--- src/rtl/branch_unit_pred.sv ---
// -----------------------------------------------------------------------------
// branch_unit_pred
//   Branch resolution unit at the execute/writeback boundary.
//   - Keeps a registered flag set (zero, carry, odd, msb, overflow) that is
//     written by flag-setting instructions, with a same-cycle bypass.
//   - Resolves jumps against an extended condition set.
//   - Holds a direct-mapped table of 2-bit saturating counters (BHT) that
//     serves fetch-stage predictions.
//   - On a mispredict it raises a one-cycle registered redirect/flush and
//     squashes the following shadow instruction.
//
// Ports
//   clk, rst        : clock and synchronous active-high reset
//   flag_we         : latch flags from wb_val / c_out / ov this cycle
//   wb_val, c_out, ov : writeback value, ALU carry out, ALU signed overflow
//   jmp, brc, cond  : resolving jump, conditional qualifier, condition code
//   br_pc, br_target, br_pred : jump address, target, fetch prediction
//   fetch_pc        : fetch address for the BHT lookup
//   fetch_pred      : predicted taken for fetch_pc (combinational)
//   jmp_true        : resolved taken (combinational)
//   redirect_valid, redirect_pc : registered redirect / corrected address
//   mispred_cnt     : saturating mispredict counter
// -----------------------------------------------------------------------------
module branch_unit_pred #(
  parameter int WIDTH     = 16,
  parameter int ADDR_W    = 16,
  parameter int BHT_DEPTH = 16,
  localparam int IDX_W    = $clog2(BHT_DEPTH)
) (
  input  logic              clk,
  input  logic              rst,
  input  logic              flag_we,
  input  logic [WIDTH-1:0]  wb_val,
  input  logic              c_out,
  input  logic              ov,
  input  logic              jmp,
  input  logic              brc,
  input  logic [4:0]        cond,
  input  logic [ADDR_W-1:0] br_pc,
  input  logic [ADDR_W-1:0] br_target,
  input  logic              br_pred,
  input  logic [ADDR_W-1:0] fetch_pc,
  output logic              fetch_pred,
  output logic              jmp_true,
  output logic              redirect_valid,
  output logic [ADDR_W-1:0] redirect_pc,
  output logic [15:0]       mispred_cnt
);

  // Registered state
  logic              zero_r, carry_r, odd_r, msb_r, ovf_r;
  logic [1:0]        bht_r [BHT_DEPTH];
  logic              redirect_valid_r;
  logic [ADDR_W-1:0] redirect_pc_r;
  logic [15:0]       mispred_cnt_r;

  // Combinational signals
  logic              zero_live_s;
  logic              zero_s, carry_s, odd_s, msb_s, ovf_s;
  logic              cond_true_s;
  logic              valid_jmp_s;
  logic              jmp_true_s;
  logic              mispred_s;
  logic [IDX_W-1:0]  br_idx_s;
  logic [IDX_W-1:0]  fetch_idx_s;
  logic [1:0]        br_ctr_s;
  logic [ADDR_W-1:0] fallthrough_pc_s;
  logic              unused_fetch_bits_s;

  assign zero_live_s      = (wb_val == {WIDTH{1'b0}});
  assign br_idx_s         = br_pc[IDX_W-1:0];
  assign fetch_idx_s      = fetch_pc[IDX_W-1:0];
  assign br_ctr_s         = bht_r[br_idx_s];
  assign fallthrough_pc_s = br_pc + {{(ADDR_W-1){1'b0}}, 1'b1};
  // Only the index bits of the fetch address take part in the lookup.
  assign unused_fetch_bits_s = ^fetch_pc;

  // Effective flags: a flag write in the same cycle bypasses the registers.
  always_comb begin
    if (flag_we) begin
      zero_s  = zero_live_s;
      carry_s = c_out;
      odd_s   = wb_val[0];
      msb_s   = wb_val[WIDTH-1];
      ovf_s   = ov;
    end else begin
      zero_s  = zero_r;
      carry_s = carry_r;
      odd_s   = odd_r;
      msb_s   = msb_r;
      ovf_s   = ovf_r;
    end
  end

  // Condition code evaluation; unassigned codes never take.
  always_comb begin
    cond_true_s = 1'b0;
    case (cond)
      5'b00000: cond_true_s = zero_s;
      5'b00001: cond_true_s = ~zero_s;
      5'b00010: cond_true_s = carry_s;
      5'b00011: cond_true_s = ~carry_s;
      5'b00100: cond_true_s = odd_s;
      5'b00101: cond_true_s = ~odd_s;
      5'b00110: cond_true_s = msb_s;
      5'b00111: cond_true_s = ~msb_s;
      5'b01000: cond_true_s = ovf_s;
      5'b01001: cond_true_s = ~ovf_s;
      5'b01010: cond_true_s = msb_s ^ ovf_s;
      5'b01011: cond_true_s = ~(msb_s ^ ovf_s);
      5'b01100: cond_true_s = carry_s & ~zero_s;
      5'b01101: cond_true_s = ~carry_s | zero_s;
      default:  cond_true_s = 1'b0;
    endcase
  end

  // The instruction behind a mispredict is squashed while the redirect is up.
  assign valid_jmp_s = jmp & ~redirect_valid_r;
  assign jmp_true_s  = valid_jmp_s & (~brc | cond_true_s);
  assign mispred_s   = valid_jmp_s & (jmp_true_s != br_pred);

  assign fetch_pred     = bht_r[fetch_idx_s][1];
  assign jmp_true       = jmp_true_s;
  assign redirect_valid = redirect_valid_r;
  assign redirect_pc    = redirect_pc_r;
  assign mispred_cnt    = mispred_cnt_r;

  // Flag register: written on flag_we, independent of squashing.
  always_ff @(posedge clk) begin
    if (rst) begin
      zero_r  <= 1'b0;
      carry_r <= 1'b0;
      odd_r   <= 1'b0;
      msb_r   <= 1'b0;
      ovf_r   <= 1'b0;
    end else if (flag_we) begin
      zero_r  <= zero_live_s;
      carry_r <= c_out;
      odd_r   <= wb_val[0];
      msb_r   <= wb_val[WIDTH-1];
      ovf_r   <= ov;
    end else begin
      zero_r  <= zero_r;
      carry_r <= carry_r;
      odd_r   <= odd_r;
      msb_r   <= msb_r;
      ovf_r   <= ovf_r;
    end
  end

  // BHT: single-cycle reset to weakly not taken, saturating update on
  // resolved conditional jumps only.
  always_ff @(posedge clk) begin
    if (rst) begin
      for (int i = 0; i < BHT_DEPTH; i++) begin
        bht_r[i] <= 2'b01;
      end
    end else if (valid_jmp_s & brc) begin
      if (jmp_true_s) begin
        bht_r[br_idx_s] <= (br_ctr_s == 2'b11) ? 2'b11 : br_ctr_s + 2'b01;
      end else begin
        bht_r[br_idx_s] <= (br_ctr_s == 2'b00) ? 2'b00 : br_ctr_s - 2'b01;
      end
    end else begin
      bht_r[br_idx_s] <= br_ctr_s;
    end
  end

  // Redirect and mispredict counter.
  always_ff @(posedge clk) begin
    if (rst) begin
      redirect_valid_r <= 1'b0;
      redirect_pc_r    <= {ADDR_W{1'b0}};
      mispred_cnt_r    <= 16'h0000;
    end else begin
      redirect_valid_r <= mispred_s;
      if (mispred_s) begin
        redirect_pc_r <= jmp_true_s ? br_target : fallthrough_pc_s;
        mispred_cnt_r <= (mispred_cnt_r == 16'hFFFF) ? 16'hFFFF
                                                     : mispred_cnt_r + 16'h0001;
      end else begin
        redirect_pc_r <= redirect_pc_r;
        mispred_cnt_r <= mispred_cnt_r;
      end
    end
  end

endmodule

--- config.mk ---
export PLATFORM = ihp-sg13g2
export DESIGN_NAME = branch_unit_pred
export DESIGN_NICKNAME = d
export VERILOG_FILES = /design/src/rtl/branch_unit_pred.sv
export SDC_FILE = /design/constraint.sdc
export NUM_CORES = 1
export LEC_CHECK = 0
export BUFFER_PORTS_ARGS = -buffer_cell sg13g2_buf_2
export CORE_MARGIN = 20
export CORE_UTILIZATION = 58
export CTS_CLUSTER_DIAMETER = 150
export DETAILED_ROUTE_END_ITERATION = 7
export PLACE_DENSITY = 0.91
export SYNTH_ARGS = -nofsm -noshare
export SYNTH_HDL_FRONTEND = slang
export SYNTH_SLANG_ARGS = --single-unit
export TNS_END_PERCENT = 50
--- constraint.sdc ---
create_clock -name clk -period 2.14 [get_ports clk]
set_input_delay 0.428 -clock clk [delete_from_list [all_inputs] [get_ports clk]]
set_output_delay 0.428 -clock clk [all_outputs]
set_load 0.02 [all_outputs]
==> metrics, run 1 <==
result of the run finished, violations left; failing checks fanout limit; buffering stage count on the worst path with inverters included 4; achievable clock frequency roughly 470 MHz; Final HPWL DP around 18000 um; width of the chip 169 um; cell type group with the largest total delay on the critical path simple AND/OR/NAND/NOR gates; share of final-layout standard cells stronger than drive strength 1 0.167; CP Data Required Time 1.71 ns; wire length of the first global-routing pass 36600 um; DRC errors left 0; clock tree from TritonCTS done; Worst Hold Launch redirect_pc[5]; number of global-route vias before repair 5561; worst setup timing slack at the placement stage -0.103 ns; area growth from synthesis to final layout 20.9%; initial core utilization 0.601; post-synthesis sequential area ratio 0.356; core outline area 16000 sq um; syn avg cell area 14.4 sq um; worst-skew pair later-pin latency 0.34 ns; most frequent cell on the critical path sg13g2_buf_2; standard-cell rows 33; number of max-fanout violations in the final report 1; antenna fix cells 0; average wire per standard cell 26.8 um; Setup Viol. Count Final 0; critical path's largest stage delay 0.19 ns; detailed-route wire length about 24000 um; number of distinct library cells after synthesis 36; power per standard cell area ~280 nW/um^2; IO buf count 99; number of primary I/O pins 112; most common cell after layout, fill and taps aside sg13g2_buf_2; maximum vdd drop roughly 0.0073 V; number of design-rule violations left by the first detailed-router iteration 577; Die ar. 28500 sq um; maximum number of pins on one net before global-route repair 17; type of origin of the critical path input port; DR vias/cell approximately 6.8; highest net fanout along the worst path 5; setup skew after layout 0.00631 ns; Slowest cell on crit path sg13g2_nand3_1; number of buffers created by CTS 17; number of instances in the synthesized netlist approximately 670; worst hold slack across all endpoints 0.300 ns; CTS hold repair buffers 0; Leak ~340 nW; crit path cell chain buf_2 > nor4_2 > nand3_1 > buf_2 > nand3_1 > nand4_1 > o21ai_1 > buf_2 > and2_2 > nor2_2 > buf_2; buffer type at the clock tree root sg13g2_buf_4; global placement routability congestion 0.546; category of the most critical setup path in2out; top library cells by usage in the layout, fill and taps aside 113 x sg13g2_buf_2, 70 x sg13g2_tiehi, 70 x sg13g2_buf_1, 69 x sg13g2_dfrbpq_1, 59 x sg13g2_nor3_1; time the worst path needs with I/O delays and setup 2.12 ns; final global-route overflow total 0; detailed-routing iteration count for the pre-antenna-repair pass 5; setup slack after layout approximately 0.018 ns; clock-pin transition on the worst setup and hold timing paths 0.03 ns; slew at the pin closest to its max-slew limit 0.495 ns; GRT Total Usage 0.111; number of warnings printed during yosys synthesis 1; final cycle utilization of the critical path 0.992; Die Y 169 um; Hold Fails Final Rpt 0; number of max-slew violations in the final report 0; netlist area before placement 9640 sq um; post-synthesis register bit count 70; min-delay worst type reg2reg; headroom to the max-slew limit 0.802; max-capacitance violation count 0; number of antenna violations at the first check in global routing 0; number of buffers between clock root and the deepest sink 2; Total Negative Setup Slacks 0 ns; TritonCTS sink count 70; start of the worst register-to-register path msb_r; Post-layout nets 957; Max H-tree Level 4; antenna-violating nets left 0; vias 6004; most common flop cell mapped by yosys sg13g2_dfrbpq_1; Worst EP arrival around 1.7 ns; worst setup path startpoint wb_val[2]; Crit. End Element primary output; tap cell count 0
[state kept, by name, summed over array words and instances, names as in the netlist]
name,flops
bht_r,32
carry_r,1
mispred_cnt,16
msb_r,1
odd_r,1
ovf_r,1
redirect_pc,16
redirect_valid,1
zero_r,1
[routing by layer]
metal / up-vias / global-route usage / wire length [um]
Metal1: 2853 / - / -
Metal2: 2684 / 0.301 / 11800
Metal3: 463 / 0.158 / 9720
Metal4: 4 / 0.00418 / 2260
Metal5: - / 0 / 29
[where the power goes]
group          switching (W)  internal (W)
sequential         0.0000149       0.00177
clock               0.000403      0.000578
combinational       0.000256      0.000184
total               0.000674       0.00254
[worst min-delay path, stage by stage, from the launching register on]
cell,delay (ns)
sg13g2_dfrbpq_1,0.18
sg13g2_inv_1,0.03
sg13g2_o21ai_1,0.05
[Yosys cell counts (14+ instances only)]
| master | n | area [sq um] |
|---|---|---|
| sg13g2_nor2_1 | 32 | 232 |
| sg13g2_nand2_1 | 55 | 399 |
| sg13g2_dfrbpq_1 | 70 | 3430 |
| sg13g2_buf_1 | 38 | 276 |
| sg13g2_nor4_1 | 54 | 588 |
| sg13g2_mux4_1 | 16 | 610 |
| sg13g2_and4_1 | 16 | 232 |
| sg13g2_nand2b_1 | 15 | 136 |
| sg13g2_o21ai_1 | 55 | 499 |
| sg13g2_xnor2_1 | 15 | 218 |
| sg13g2_buf_2 | 18 | 163 |
| sg13g2_a21oi_1 | 36 | 327 |
| sg13g2_nor3_1 | 59 | 535 |
| sg13g2_nand3_1 | 38 | 345 |
| sg13g2_mux2_1 | 14 | 254 |
| sg13g2_and2_1 | 19 | 172 |
| sg13g2_nand4_1 | 18 | 196 |
| sg13g2_inv_1 | 39 | 212 |
[timing repair]
| action | 4_1_cts | 5_1_grt |
|---|---|---|
| pin swaps | 2 | 6 |
| gates resized for setup | 1 | 7 |
| setup endpoints to repair | 1 | 1 |
| setup buffers | 2 | 10 |
[cell families after synthesis]
family,count (synthesis),synth area share
mux,30,0.0896
buf+inv,105,0.0873
compound gates,116,0.119
other cells,1,0.000753
flops,70,0.356
xor+xnor,16,0.0241
simple gates,331,0.324
[per-stage QoR]
step / power, W / instances / util / cell area (sq um)
2_1_floorplan: 0.00209 / 738 / - / 10100
3_3_place_gp: 0.00220 / 849 / 0.690 / 11100
6_report: 0.00321 / 888 / 0.726 / 11700
4_1_cts: 0.00320 / 878 / 0.719 / 11500
3_5_place_dp: 0.00222 / 849 / 0.690 / 11100
5_1_grt: 0.00332 / 888 / 0.726 / 11700
[worst paths after layout]
path | endpoint | slack, ns | cells after the start
worst max register to register | bht_r[5][0] | 0.22 | 11
worst max-delay path | jmp_true | 0.02 | 11
worst min-delay path | redirect_pc[5] | 0.30 | 2
worst min register to register | redirect_pc[5] | 0.30 | 2
[layout make-up]
cell class / instances / area, sq um
clock buffers: 17 / 392
clock inverters: 10 / 54.4
fillers: 726 / 4390
inverters: 39 / 212
multi-input cells: 493 / 5390
flip-flops and latches: 70 / 3430
tie cells: 70 / 508
repair buffers: 189 / 1670
Note: power is estimated with default switching activity, not from simulation.
==> run 2: changes to the inputs <==
--- a/config.mk
+++ b/config.mk
@@ -5,12 +5,15 @@
 export SDC_FILE = /design/constraint.sdc
 export NUM_CORES = 1
 export LEC_CHECK = 0
+export ABC_AREA = 1
 export BUFFER_PORTS_ARGS = -buffer_cell sg13g2_buf_2
+export CAP_MARGIN = 20
 export CORE_MARGIN = 20
-export CORE_UTILIZATION = 58
+export CORE_UTILIZATION = 56
 export CTS_CLUSTER_DIAMETER = 150
 export DETAILED_ROUTE_END_ITERATION = 7
 export PLACE_DENSITY = 0.91
+export SKIP_LAST_GASP = 1
 export SYNTH_ARGS = -nofsm -noshare
 export SYNTH_HDL_FRONTEND = slang
 export SYNTH_SLANG_ARGS = --single-unit
==> metrics, run 2 <==
result of the run finished, violations left; failing checks fanout limit; Leak 303 nW; vias 4763; library cell with the largest summed area after synthesis sg13g2_dfrbpq_1; Routed Metal3 length just over 7000 um; share of final-layout standard cells stronger than drive strength 1 0.193; compound-cell area share of the yosys netlist 0.0907; number of design-rule violations left by the first detailed-router iteration 319; highest net fanout along the worst path 7; DR vias/cell between 5 and 6; type of origin of the critical path register; number of max-fanout violations in the final report 1; DR top layer Metal5; main combinational cell family by area after synthesis simple AND/OR/NAND/NOR gates; number of antenna violations at the first check in global routing 0; category of the most critical setup path reg2reg; Post-layout nets 923; post-synthesis register bit count 70; width of the chip 162 um; global placement routability congestion about 0.53; Worst EP arrival 2.26 ns; clock tree from TritonCTS done; Die ar. around 26000 sq um; most common cell after layout, fill and taps aside sg13g2_nand2_1; max reg flops 32; basic-gate share of the synthesized area counting and, or, nand and nor cells 0.393; number of primary I/O pins 112; Max H-tree Level 4; multiplexer share of the synthesized area 0; critical path's largest stage delay 0.27 ns; number of buffers created by CTS 17; clock-pin transition on the worst setup and hold timing paths 0.03 ns; maximum vdd drop just under 0.007 V; count leader, synth sg13g2_nand2_1; detailed-routing iteration count for the pre-antenna-repair pass 4; XOR/XNOR share of the synthesized area 0.0333; most common flop cell mapped by yosys sg13g2_dfrbpq_1; initial core utilization 0.584; number of max-slew violations in the final report 0; slew at the pin closest to its max-slew limit 0.404 ns; final global-route overflow total 0; post-synthesis sequential area ratio 0.415; netlist area before placement 8270 sq um; Crit. End Element register; final cycle utilization of the critical path 0.955; wire length the detailed router placed on Metal2 about 10000 um; largest cells by area after synthesis sg13g2_dfrbpq_1 41%, sg13g2_nand2_1 12%, sg13g2_nor2_1 8.2%; detailed-route wire length 18600 um; Metal4 WL post-DR 1150 um; ranking of synthesized cells by instance count 141 x sg13g2_nand2_1, 94 x sg13g2_nor2_1, 70 x sg13g2_dfrbpq_1; Hold Fails Final Rpt 0; DRC errors left 0; antenna fix cells 0; tap cell count 0; Final HPWL DP 15000 um; setup skew after layout 0.00566 ns; syn avg cell area 13.0 sq um; worst-skew pair later-pin latency 0.33 ns; headroom to the max-slew limit 0.839; antenna-violating nets left 0; share of the synthesized area in the top cell type 0.415; area growth from synthesis to final layout 23.7%; number of instances in the synthesized netlist 638; min-delay worst type reg2reg; crit path cell chain nand3_1 > nor2_2 > nand3_1 > nor2_2 > nand2_2 > nor2_2 > nand2_2 > nor3_2 > nand3_1 > nor2_2 > nand2_2 > inv_4 > buf_2 > nor3_2 > nor2_2; worst hold slack across all endpoints 0.317 ns; wire length of the first global-routing pass around 29000 um; Slowest cell on crit path sg13g2_dfrbpq_1; GRT Total Usage 0.0961; core outline area 14200 sq um; average wire per standard cell 21.8 um; largest reg by FF count bht_r; CP Data Required Time 2.35 ns; time the worst path needs with I/O delays and setup 2.04 ns; power per standard cell area 318 nW/um^2; number of distinct library cells after synthesis 27; max-capacitance violation count 0; number of global-route vias before repair ~4400; top library cells by usage in the layout, fill and taps aside 140 x sg13g2_nand2_1, 110 x sg13g2_buf_2, 94 x sg13g2_nor2_1, 70 x sg13g2_dfrbpq_1, 70 x sg13g2_tiehi; number of buffers between clock root and the deepest sink 2; buffer type at the clock tree root sg13g2_buf_4; Total Negative Setup Slacks 0 ns; number of warnings printed during yosys synthesis 1; maximum number of pins on one net before global-route repair 17; IO buf count 99; Setup Viol. Count Final 0; most frequent cell on the critical path sg13g2_nor2_2; Die Y 162 um; standard-cell rows 31; TritonCTS sink count 70; achievable clock frequency 489 MHz
run 2: report_power, final:
part	internal (W)	switching, W
sequential	0.00182	0.0000296
combinational	0.000176	0.000279
clock	0.000577	0.000378
run 2: timing repair:
item	4_1_cts	5_1_grt
hold buffers	0	0
pin swaps	1	3
endpoints found under the hold margin	0	0
setup endpoints to repair	1	8
resized for setup	0	1
setup buffers	1	6
run 2: final timing paths:
check,end,from,slack [ns],cells past startpoint
setup / recovery,mispred_cnt[7],mispred_cnt[0],0.1,15
hold / removal,bht_r[2][1],bht_r[2][1],0.32,2
setup reg to reg,mispred_cnt[7],mispred_cnt[0],0.1,15
hold reg to reg,bht_r[2][1],bht_r[2][1],0.32,2
run 2: through the flow:
stage          worst slack, ns  std cells  utilization  power (W)  area (sq um)
6_report                0.0963        854        0.722    0.00326         10200
5_1_grt                -0.0581        854        0.722    0.00337         10200
4_1_cts                 0.0686        848        0.719    0.00326         10200
3_5_place_dp           -0.0548        820        0.687    0.00231          9730
3_3_place_gp            0.0764        820        0.687    0.00228          9730
2_1_floorplan            0.291        707            -    0.00213          8770
run 2: worst max-delay path, delay by kind of cell, from the launching register on:
kind          cells  cell delay [ns]
simple gates     13             1.43
flops             1             0.27
buf+inv           2             0.22
run 2: routing by layer:
layer   GRT usage  vias to the layer above
Metal3      0.127                      214
Metal5          0                        -
Metal4    0.00227                        2
Metal2      0.273                     2111
Metal1          -                     2436
run 2: kinds of logic (layout without fill, tap and decap cells):
| group | count (synthesis) | after routing |
|---|---|---|
| other cells | 1 | 70 |
| compound gates | 79 | 79 |
| buf+inv | 80 | 227 |
| flops | 70 | 70 |
| xor+xnor | 19 | 19 |
| simple gates | 389 | 389 |
run 2: final cells by class:
type                            instances  area [sq um]
Timing Repair Buffer                  145          1270
Tie cell                               70           508
Inverter                               55           305
Sequential cell                        70          3430
Clock inverter                         10          54.4
Clock buffer                           17           392
Multi-Input combinational cell        487          4280
Fill cell                             694          3940
==> run 3: changes to the inputs <==
--- a/config.mk
+++ b/config.mk
@@ -13,6 +13,7 @@
 export CTS_CLUSTER_DIAMETER = 150
 export DETAILED_ROUTE_END_ITERATION = 7
 export PLACE_DENSITY = 0.91
+export RECOVER_POWER = 100
 export SKIP_LAST_GASP = 1
 export SYNTH_ARGS = -nofsm -noshare
 export SYNTH_HDL_FRONTEND = slang
==> metrics, run 3 (synthesis gave the netlist of run 2 again) <==
maximum vdd drop between 0.006 and 0.007 V; Crit path depth 15; final std cell area, no fill around 10000 sq um; Setup Viol. Count Final 0; most common cell after layout, fill and taps aside sg13g2_nand2_1; Post-layout nets 923; Hold Fails Final Rpt 0; area of the multi-input gates 4270 sq um; number of buffers between clock root and the deepest sink 2; result of the run finished, violations left; failing checks fanout limit; Leak roughly 300 nW; Die Y 162 um; Placed Area 9730 sq um; max-capacitance violation count 0; critical path's largest stage delay roughly 0.27 ns; maximum number of pins on one net before global-route repair 17; setup skew after layout approximately 0.0053 ns; type of origin of the critical path register; highest net fanout along the worst path 7; achievable clock frequency 490 MHz; initial core utilization 0.584; worst setup timing slack at the placement stage -0.0548 ns; Sw Ratio 0.210; DRC errors left 0; Worst EP arrival 2.25 ns; headroom to the max-slew limit 0.842; Clock power frac 0.293; IO buf count 99; worst hold path stage count 2; min-delay worst type reg2reg; detailed-route wire length ~19000 um; clock tree from TritonCTS done; TritonCTS sink count 70; average wire per standard cell 21.7 um; GRT Total Usage 0.0961; width of the chip 162 um; power per standard cell area 319 nW/um^2; crit path cell chain nand3_1 > nor2_2 > nand3_1 > nor2_2 > nand2_2 > nor2_2 > nand2_2 > nor3_2 > nand3_1 > nor2_2 > nand2_2 > inv_4 > buf_2 > nor3_2 > nor2_2; final cycle utilization of the critical path 0.953; Max H-tree Level 4; buffering stage count on the worst path with inverters included 2; max reg flops 32; buffer type at the clock tree root sg13g2_buf_4; number of buffers created by CTS 17; Crit. End Element register; combined flip-flop and latch cell area 3430 sq um; tap cell count 0; number of antenna violations at the first check in global routing 0; final instance count without filler cells approximately 850; time the worst path needs with I/O delays and setup 2.04 ns; top library cells by usage in the layout, fill and taps aside 140 x sg13g2_nand2_1, 95 x sg13g2_nor2_1, 76 x sg13g2_buf_2, 70 x sg13g2_dfrbpq_1, 70 x sg13g2_tiehi; most frequent cell on the critical path sg13g2_nor2_2; combinational group share of total power 0.137; antenna fix cells 0; DR vias/cell 5.56; number of primary I/O pins 112; worst-skew pair later-pin latency 0.33 ns; global placement routability congestion 0.526; number of global-route vias before repair around 4400; share of final-layout standard cells stronger than drive strength 1 0.152; number of max-fanout violations in the final report 1; core outline area 14200 sq um; power dissipated by switching net loads 0.000682 W; Slowest cell on crit path sg13g2_dfrbpq_1; number of design-rule violations left by the first detailed-router iteration 247; clock-pin transition on the worst setup and hold timing paths 0.03 ns; filler instances 711; standard-cell rows 31; number of max-slew violations in the final report 0; vias about 4700; number of cell instances on the worst register-to-register path 15; Reg power frac 0.569; wire length of the first global-routing pass 28800 um; number of placed instances with taps included 820; antenna-violating nets left 0; detailed-routing iteration count for the pre-antenna-repair pass 4; setup slack after layout 0.0996 ns; Total Negative Setup Slacks 0 ns; Power Internal 0.00256 W; slew at the pin closest to its max-slew limit 0.396 ns; Die ar. 26100 sq um; Overall Power around 0.0032 W; Final HPWL DP 15000 um; final global-route overflow total 0; cell type group with the largest total delay on the critical path simple AND/OR/NAND/NOR gates; CTS hold repair buffers 0; area growth from synthesis to final layout 22.9%; largest reg by FF count bht_r; CP Data Required Time 2.35 ns; category of the most critical setup path reg2reg
[run 3: what timing repair did]
item	4_1_cts	5_1_grt
gates resized for setup	0	1
setup buffers	1	6
pin swaps	1	3
setup endpoints to repair	1	8
[run 3: final timing paths]
check / end / slack [ns] / startpoint
min: bht_r[2][1] / 0.32 / bht_r[2][1]
max: mispred_cnt[7] / 0.1 / mispred_cnt[0]
min reg2reg: bht_r[2][1] / 0.32 / bht_r[2][1]
max reg2reg: mispred_cnt[7] / 0.1 / mispred_cnt[0]
[run 3: power groups by stage]
| stage | registers, W | clock network (W) | logic [W] |
|---|---|---|---|
| 2_1_floorplan | 0.00188 | 0 | 0.000251 |
| 3_5_place_dp | 0.00186 | 0 | 0.000446 |
| 4_1_cts | 0.00184 | 0.000970 | 0.000449 |
| 3_3_place_gp | 0.00186 | 0 | 0.000426 |
| 6_report | 0.00184 | 0.000951 | 0.000445 |
| 5_1_grt | 0.00185 | 0.00102 | 0.000490 |
[run 3: layer usage]
layer / routed length (um) / GRT usage / vias up
Metal5: 34 / 0 / -
Metal4: 1100 / 0.00227 / 5
Metal2: 10400 / 0.273 / 2110
Metal1: - / - / 2433
Metal3: 7040 / 0.127 / 199
[run 3: per-stage QoR]
step / hold slack, ns / util
6_report: 0.319 / 0.717
5_1_grt: 0.317 / 0.717
4_1_cts: 0.315 / 0.719
3_5_place_dp: 0.304 / 0.687
3_3_place_gp: 0.301 / 0.687
2_1_floorplan: 0.279 / -
[run 3: worst min-delay path, stage by stage (launching register included)]
cell	delay, ns
sg13g2_dfrbpq_1	0.19
sg13g2_nand2_1	0.04
sg13g2_nand2_1	0.05
[run 3: final cells by class]
type / count / share of cell area
timing repair buffer: 145 / 0.119
sequential: 70 / 0.337
tie: 70 / 0.0500
clock buffer: 17 / 0.0385
inverter: 55 / 0.0300
multi-input combinational: 487 / 0.420
clock inverter: 10 / 0.00535
